`src/rtl/spi_flash_responder.sv`:
```
// SPI mode-0 target emulating the read side of a W25Q16 serial flash.
// Answers JEDEC-ID (0x9F), read-status (0x05) and read-data (0x03) out of a
// small internal byte memory that a system-side load port fills.
// All SPI pins are oversampled in the clk domain through 2-flop synchronizers.
`timescale 1ns / 1ps

module spi_flash_responder #(
  parameter int unsigned DEPTH  = 256,
  parameter int unsigned AW     = 8,
  parameter logic [7:0]  STATUS = 8'h00
) (
  input  logic          i_clk,
  input  logic          i_rst,
  input  logic          i_spi_clk,
  input  logic          i_cs,
  input  logic          i_spi_mosi,
  output logic          o_spi_miso,
  input  logic          i_ld_en,
  input  logic [AW-1:0] i_ld_addr,
  input  logic [7:0]    i_ld_data,
  output logic          o_cmd_valid,
  output logic [7:0]    o_cmd_code,
  output logic          o_busy
);

  typedef enum logic [2:0] {
    StIdle,
    StCmd,
    StAddr,
    StData,
    StId,
    StStat,
    StIgnore
  } state_e;

  // Synchronizers and edge-detect history
  logic [1:0] r_sclk_sync;
  logic [1:0] r_cs_sync;
  logic [1:0] r_mosi_sync;
  logic       r_sclk_prev;
  logic       r_cs_prev;

  logic w_sclk;
  logic w_cs;
  logic w_mosi;
  logic w_rise;
  logic w_fall;
  logic w_cs_fall;
  logic w_cs_rise;

  // Protocol state
  state_e        r_state;
  state_e        w_state_next;
  logic [4:0]    r_bit_cnt;
  logic [4:0]    w_bit_cnt_next;
  logic [6:0]    r_cmd_shift;
  logic [6:0]    w_cmd_shift_next;
  logic [AW-1:0] r_addr;
  logic [AW-1:0] w_addr_next;
  logic [1:0]    r_id_idx;
  logic [1:0]    w_id_idx_next;
  logic          r_miso;
  logic          w_miso_next;
  logic          r_cmd_valid;
  logic          w_cmd_valid_next;
  logic [7:0]    r_cmd_code;
  logic [7:0]    w_cmd_code_next;
  logic          r_busy;

  logic [7:0]    w_byte;
  logic [7:0]    w_tx_byte;
  logic          w_fetch;
  logic [AW-1:0] w_fetch_addr;

  // Memory
  logic [7:0] r_mem [DEPTH];
  logic [7:0] r_mem_rdata;

  // Bring SPI pins into the clk domain and keep one cycle of history for edges
  always_ff @(posedge i_clk or posedge i_rst) begin
    if (i_rst) begin
      r_sclk_sync <= 2'b00;
      r_cs_sync   <= 2'b11;
      r_mosi_sync <= 2'b00;
      r_sclk_prev <= 1'b0;
      r_cs_prev   <= 1'b1;
    end else begin
      r_sclk_sync <= {r_sclk_sync[0], i_spi_clk};
      r_cs_sync   <= {r_cs_sync[0], i_cs};
      r_mosi_sync <= {r_mosi_sync[0], i_spi_mosi};
      r_sclk_prev <= r_sclk_sync[1];
      r_cs_prev   <= r_cs_sync[1];
    end
  end

  assign w_sclk    = r_sclk_sync[1];
  assign w_cs      = r_cs_sync[1];
  assign w_mosi    = r_mosi_sync[1];
  assign w_rise    = w_sclk & ~r_sclk_prev;
  assign w_fall    = ~w_sclk & r_sclk_prev;
  assign w_cs_fall = r_cs_prev & ~w_cs;
  assign w_cs_rise = ~r_cs_prev & w_cs;

  // State and datapath registers
  always_ff @(posedge i_clk or posedge i_rst) begin
    if (i_rst) begin
      r_state     <= StIdle;
      r_bit_cnt   <= 5'd0;
      r_cmd_shift <= 7'd0;
      r_addr      <= '0;
      r_id_idx    <= 2'd0;
      r_miso      <= 1'b0;
      r_cmd_valid <= 1'b0;
      r_cmd_code  <= 8'h00;
      r_busy      <= 1'b0;
    end else begin
      r_state     <= w_state_next;
      r_bit_cnt   <= w_bit_cnt_next;
      r_cmd_shift <= w_cmd_shift_next;
      r_addr      <= w_addr_next;
      r_id_idx    <= w_id_idx_next;
      r_miso      <= w_miso_next;
      r_cmd_valid <= w_cmd_valid_next;
      r_cmd_code  <= w_cmd_code_next;
      r_busy      <= ~w_cs;
    end
  end

  // Select the byte currently being shifted out
  always_comb begin
    w_tx_byte = 8'h00;
    unique case (r_state)
      StData: w_tx_byte = r_mem_rdata;
      StStat: w_tx_byte = STATUS;
      StId: begin
        unique case (r_id_idx)
          2'd0:    w_tx_byte = 8'hEF;
          2'd1:    w_tx_byte = 8'h40;
          default: w_tx_byte = 8'h15;
        endcase
      end
      default: w_tx_byte = 8'h00;
    endcase
  end

  // Next-state logic: command decode, address capture, serial output
  always_comb begin
    w_state_next     = r_state;
    w_bit_cnt_next   = r_bit_cnt;
    w_cmd_shift_next = r_cmd_shift;
    w_addr_next      = r_addr;
    w_id_idx_next    = r_id_idx;
    w_miso_next      = r_miso;
    w_cmd_valid_next = 1'b0;
    w_cmd_code_next  = r_cmd_code;
    w_byte           = {r_cmd_shift, w_mosi};
    w_fetch          = 1'b0;
    w_fetch_addr     = r_addr;

    if (w_cs_rise) begin
      // Deselect aborts everything, including a partially shifted command
      w_state_next     = StIdle;
      w_bit_cnt_next   = 5'd0;
      w_cmd_shift_next = 7'd0;
      w_id_idx_next    = 2'd0;
      w_miso_next      = 1'b0;
    end else begin
      unique case (r_state)
        StIdle: begin
          w_miso_next = 1'b0;
          if (w_cs_fall) begin
            w_state_next   = StCmd;
            w_bit_cnt_next = 5'd0;
          end
        end

        StCmd: begin
          if (w_rise) begin
            w_cmd_shift_next = w_byte[6:0];
            w_bit_cnt_next   = r_bit_cnt + 5'd1;
            if (r_bit_cnt == 5'd7) begin
              w_bit_cnt_next   = 5'd0;
              w_cmd_valid_next = 1'b1;
              w_cmd_code_next  = w_byte;
              w_id_idx_next    = 2'd0;
              unique case (w_byte)
                8'h03:   w_state_next = StAddr;
                8'h9F:   w_state_next = StId;
                8'h05:   w_state_next = StStat;
                default: w_state_next = StIgnore;
              endcase
            end
          end
        end

        StAddr: begin
          if (w_rise) begin
            // Only the low AW bits survive the 24-bit shift
            w_addr_next    = {r_addr[AW-2:0], w_mosi};
            w_bit_cnt_next = r_bit_cnt + 5'd1;
            if (r_bit_cnt == 5'd23) begin
              w_bit_cnt_next = 5'd0;
              w_fetch        = 1'b1;
              w_fetch_addr   = w_addr_next;
              w_state_next   = StData;
            end
          end
        end

        StData, StId, StStat: begin
          if (w_fall) begin
            w_miso_next    = w_tx_byte[3'd7 - r_bit_cnt[2:0]];
            w_bit_cnt_next = r_bit_cnt + 5'd1;
            if (r_bit_cnt == 5'd7) begin
              w_bit_cnt_next = 5'd0;
              if (r_state == StData) begin
                // Prefetch the next byte; address wraps modulo DEPTH
                w_addr_next  = r_addr + {{(AW - 1) {1'b0}}, 1'b1};
                w_fetch      = 1'b1;
                w_fetch_addr = w_addr_next;
              end else if (r_state == StId) begin
                w_id_idx_next = (r_id_idx == 2'd2) ? 2'd0 : r_id_idx + 2'd1;
              end
            end
          end
        end

        StIgnore: w_miso_next = 1'b0;

        default: w_state_next = StIdle;
      endcase
    end
  end

  // Load port write and registered fetch; a same-cycle collision reads old data
  always_ff @(posedge i_clk) begin
    if (i_ld_en) begin
      r_mem[i_ld_addr] <= i_ld_data;
    end
    if (w_fetch) begin
      r_mem_rdata <= r_mem[w_fetch_addr];
    end
  end

  assign o_spi_miso  = r_miso;
  assign o_cmd_valid = r_cmd_valid;
  assign o_cmd_code  = r_cmd_code;
  assign o_busy      = r_busy;

endmodule

```
`config.mk`:
```
export PLATFORM = asap7
export DESIGN_NAME = spi_flash_responder
export DESIGN_NICKNAME = d
export VERILOG_FILES = /design/src/rtl/spi_flash_responder.sv
export SDC_FILE = /design/constraint.sdc
export NUM_CORES = 2
export LEC_CHECK = 0
export ABC_AREA = 1
export BUFFER_PORTS_ARGS = -buffer_cell BUFx2_ASAP7_75t_R
export CAP_MARGIN = 30
export CORE_UTILIZATION = 30
export CORNER = BC
export CTS_CLUSTER_DIAMETER = 30
export DETAILED_ROUTE_END_ITERATION = 6
export SYNTH_ARGS = -nofsm -noshare
export SYNTH_HDL_FRONTEND = slang
export SYNTH_SLANG_ARGS = --single-unit
```
`constraint.sdc`:
```
# times in ps, capacitances in fF
create_clock -name i_clk -period 680 [get_ports i_clk]
set_clock_uncertainty 5 [all_clocks]
set_input_delay 136 -clock i_clk [delete_from_list [all_inputs] [get_ports i_clk]]
set_output_delay 136 -clock i_clk [all_outputs]
set_load 3 [all_outputs]
```
==> results.toml <==
[global_routing]
grt_pass1_wl_um = 57060
grt_pass1_vias = 90267
grt-ovfl-total = 0
grt.total_usage = 0.08194
grt_max_degree = 75

[route]
totalWireLength_um = 39630
m2Wirelength_um = 16820
drt-initial-drc-count = 1780
vias = 107510
antenna_left = 0
top_layer_used = "M5"
drcViolationCount = 0
first_pass_iters = 4
wl_m3_um = 18770
wl_m4_um = 3381
vias_per_cell = 7.927
routed_wire_length_per_instance_um = 2.922

[sta]
rsz0062_at_grt = "no"
max_freq_mhz = 1570
slew_viol_final = 0
setup_viol = 0
fin_crit_ps = 637.0
worst_slack_ps = 43.01
slew_headroom = 0.07132
final_hold_viol_count = 0
hold_slack_ps = 22.64
final.setup.tns_ps = 0
finalCritPeriodShare = 0.9367
tightest_slew_ps = 297.2

[clock_tree]
clock_latency_ps = 108
cts_root_buffer = "BUFx16f"
post_cts.repair.setup_buffers = 0
cts_made_buffers = 115
ctsHoldBuffers = 0
cts_max_level = 3
clockBufferDepth = 4
ctsResizeCount = 0
cts_sinks = 2100
cts_tree = "built"
clk_transition_reported_paths_ps = 16

[yosys]
synth_cells = 13218
yosysWarnings = 1
yosysUniqueCellTypes = 37
synth_area_leaders = "DFFHQNx1 (38%), NOR2x1 (12%), NAND2x1 (10%)"
synth_top_area_frac = 0.3754
yosysSeqAreaShare = 0.3858
ys_ff_latch = 2100
synth_area_um2 = 1597
synthFlopType = "DFFHQNx1"
avgSynthCellArea_um2 = 0.1208
postSynth.asyncResetShare = 0.02095
synth_area_leader_cell = "DFFHQNx1"

[worst_setup_path]
cp_max_fo = 61
rr_endpoint = "r_mem_rdata[4]$_DFFE_PP_"
rrSetupSlack_ps = 43
critPathKind = "register to register"
cp.required_ps = 766
worstPathArrival_ps = 723
worstRegToRegCells = 20
end_kind = "register"
start_kind = "register"
r2r-start = "r_cs_prev$_DFF_PP1_"

[die]
core_area_um2 = 5295
dieArea_um2 = 5619
die_y_um = 74.96
dieWidth_um = 74.96
num_rows = 269
io_pins = 33
start_util = 0.3016

[pwr]
p_per_area_nw_per_um2 = 12130
p_leak_nw = 1050
vdd_drop_max_mv = 8.292
fin_total_pwr_w = 0.01995

[place]
gp_congestion = 0.5647
dp_slack_ps = 87.61
hpwlAfterDp_um = 25270
placed_cell_area_um2 = 1578
port_buffers = 32

[worst_hold_path]
min_to = "r_cs_sync[1]$_DFF_PP1_"
hp-start = "r_cs_sync[0]$_DFF_PP1_"
hold_path.class = "register to register"
whs_path_depth = 1

[run]
maxCapViolations = 0

[cells_and_area]
nets = 12685
fin_area_um2 = 1644
diodes = 0
area_growth_pct = 2.965
drive_gt1_frac = 0.1034
nFillCells = 23999

[outcome]
outcome = "complete, no violations"
logic make-up (layout without fill, tap and decap cells):
logic type                Yosys count  after routing  synth area share
AOI/OAI and AO/OA                4398           4398            0.2827
and+or+nand+nor                  4322           4322            0.2442
buffers and inverters            2396           1889           0.08714
DFF                              2100           2100            0.3858
other                               1             44        0.00002739
xor gates and xnor gates            1              1         0.0001004
per-stage QoR:
stage,instances,utilization
floorplan,13261,-
global placement,13346,0.2977
detailed placement,13353,0.2980
CTS,13561,0.3105
global route,13563,0.3106
finish,13563,0.3106
layout by cell type, fill, tap and decap left out, types with 37 or more instances in the layout:
master and instances:
DFFHQNx1 2056, OA21x2 717, NAND2x1 1893, BUFx2 37, BUFx3 192, AO21x1 1761, NAND3x1 137, INVx1 1342
AOI21x1 855, TIEHIx1 44, OAI21x1 1040, DFFASRHQNx1 44, NOR2x1 2173, BUFx24 115, BUFx6f 97
cells in the mapped netlist (all sizes together), types with 2 or more instances:
cell type	instances
DFFHQN	2056
AO32	11
OA21	717
AOI21	855
OA22	6
AND2	32
AND3	35
OR5	2
OAI21	1040
INV	1357
NAND3	137
DFFASRHQN	44
AOI22	2
NAND2	1896
OA211	2
AO221	3
AND4	6
BUF	1039
NOR3	8
AO21	1761
AND5	19
OR4	3
NOR2	2179
OR2	5
routing by layer:
layer  GRT usage  vias to the layer above
M1             -                    40890
M2        0.2093                    61369
M3        0.1636                     4935
M4       0.01486                      316
M5      0.009686                        0
M6             0                        0
M7             0                        -
worst max path at each step:
stage / startpoint / endpoint / slack [ps] / depth (start not counted)
CTS: r_cs_prev$_DFF_PP1_ / r_mem_rdata[7]$_DFFE_PP_ / 90 / 20
detailed placement: r_cs_prev$_DFF_PP1_ / r_mem_rdata[7]$_DFFE_PP_ / 88 / 20
finish: r_cs_prev$_DFF_PP1_ / r_mem_rdata[4]$_DFFE_PP_ / 43 / 20
floorplan: r_bit_cnt[1]$_DFFE_PP0P_ / r_mem_rdata[6]$_DFFE_PP_ / 299 / 21
global placement: r_cs_prev$_DFF_PP1_ / r_mem_rdata[4]$_DFFE_PP_ / 78 / 20
global route: r_state[2]$_DFFE_PP0P_ / r_mem_rdata[0]$_DFFE_PP_ / 37 / 18
sequential cells by signal, indices dropped and copies added (netlist names):
register and count:
r_mem 2048, r_addr 8, o_busy 1, r_mem_rdata 8
o_cmd_valid 1, r_cs_sync 2, r_cs_prev 1, r_bit_cnt 5
o_cmd_code 8, r_id_idx 2, r_mosi_sync 2, r_sclk_prev 1
r_cmd_shift 7, r_sclk_sync 2, r_state 3, o_spi_miso 1
worst max-delay path, stage by stage (launching register included):
cell         delay (ps)
DFFASRHQNx1          46
INVx1                 9
NOR2x1                8
BUFx3                25
INVx1                43
AND2x2               32
NOR2x2               18
AND2x6               29
INVx5                46
NAND2x2              62
BUFx6f               27
BUFx6f               24
NAND2x1              11
AO21x1               20
AOI21x1              10
OAI21x1              12
AOI21x1              16
OAI21x1              16
AOI21x1              25
OAI21x1              12
OAI21x1              11
power by group:
| group | switching, W | total (W) | internal (W) |
|---|---|---|---|
| clock network | 0.00181 | 0.00450 | 0.00269 |
| logic | 0.00729 | 0.0103 | 0.00297 |
| registers | 0.000151 | 0.00519 | 0.00504 |
cell type report:
cell class | instances | area, µm² | area share
inverters | 1357 | 59.82 | 0.03638
flip-flops and latches | 2100 | 616.2 | 0.3747
well taps | 809 | 23.59 | 0.01435
clock buffers | 174 | 60.40 | 0.03673
multi-input cells | 8721 | 841.7 | 0.5119
clock inverters | 34 | 5.482 | 0.003334
tie cells | 44 | 1.925 | 0.001170
repair buffers | 324 | 35.25 | 0.02144
Power figures use the tool's default switching activity.
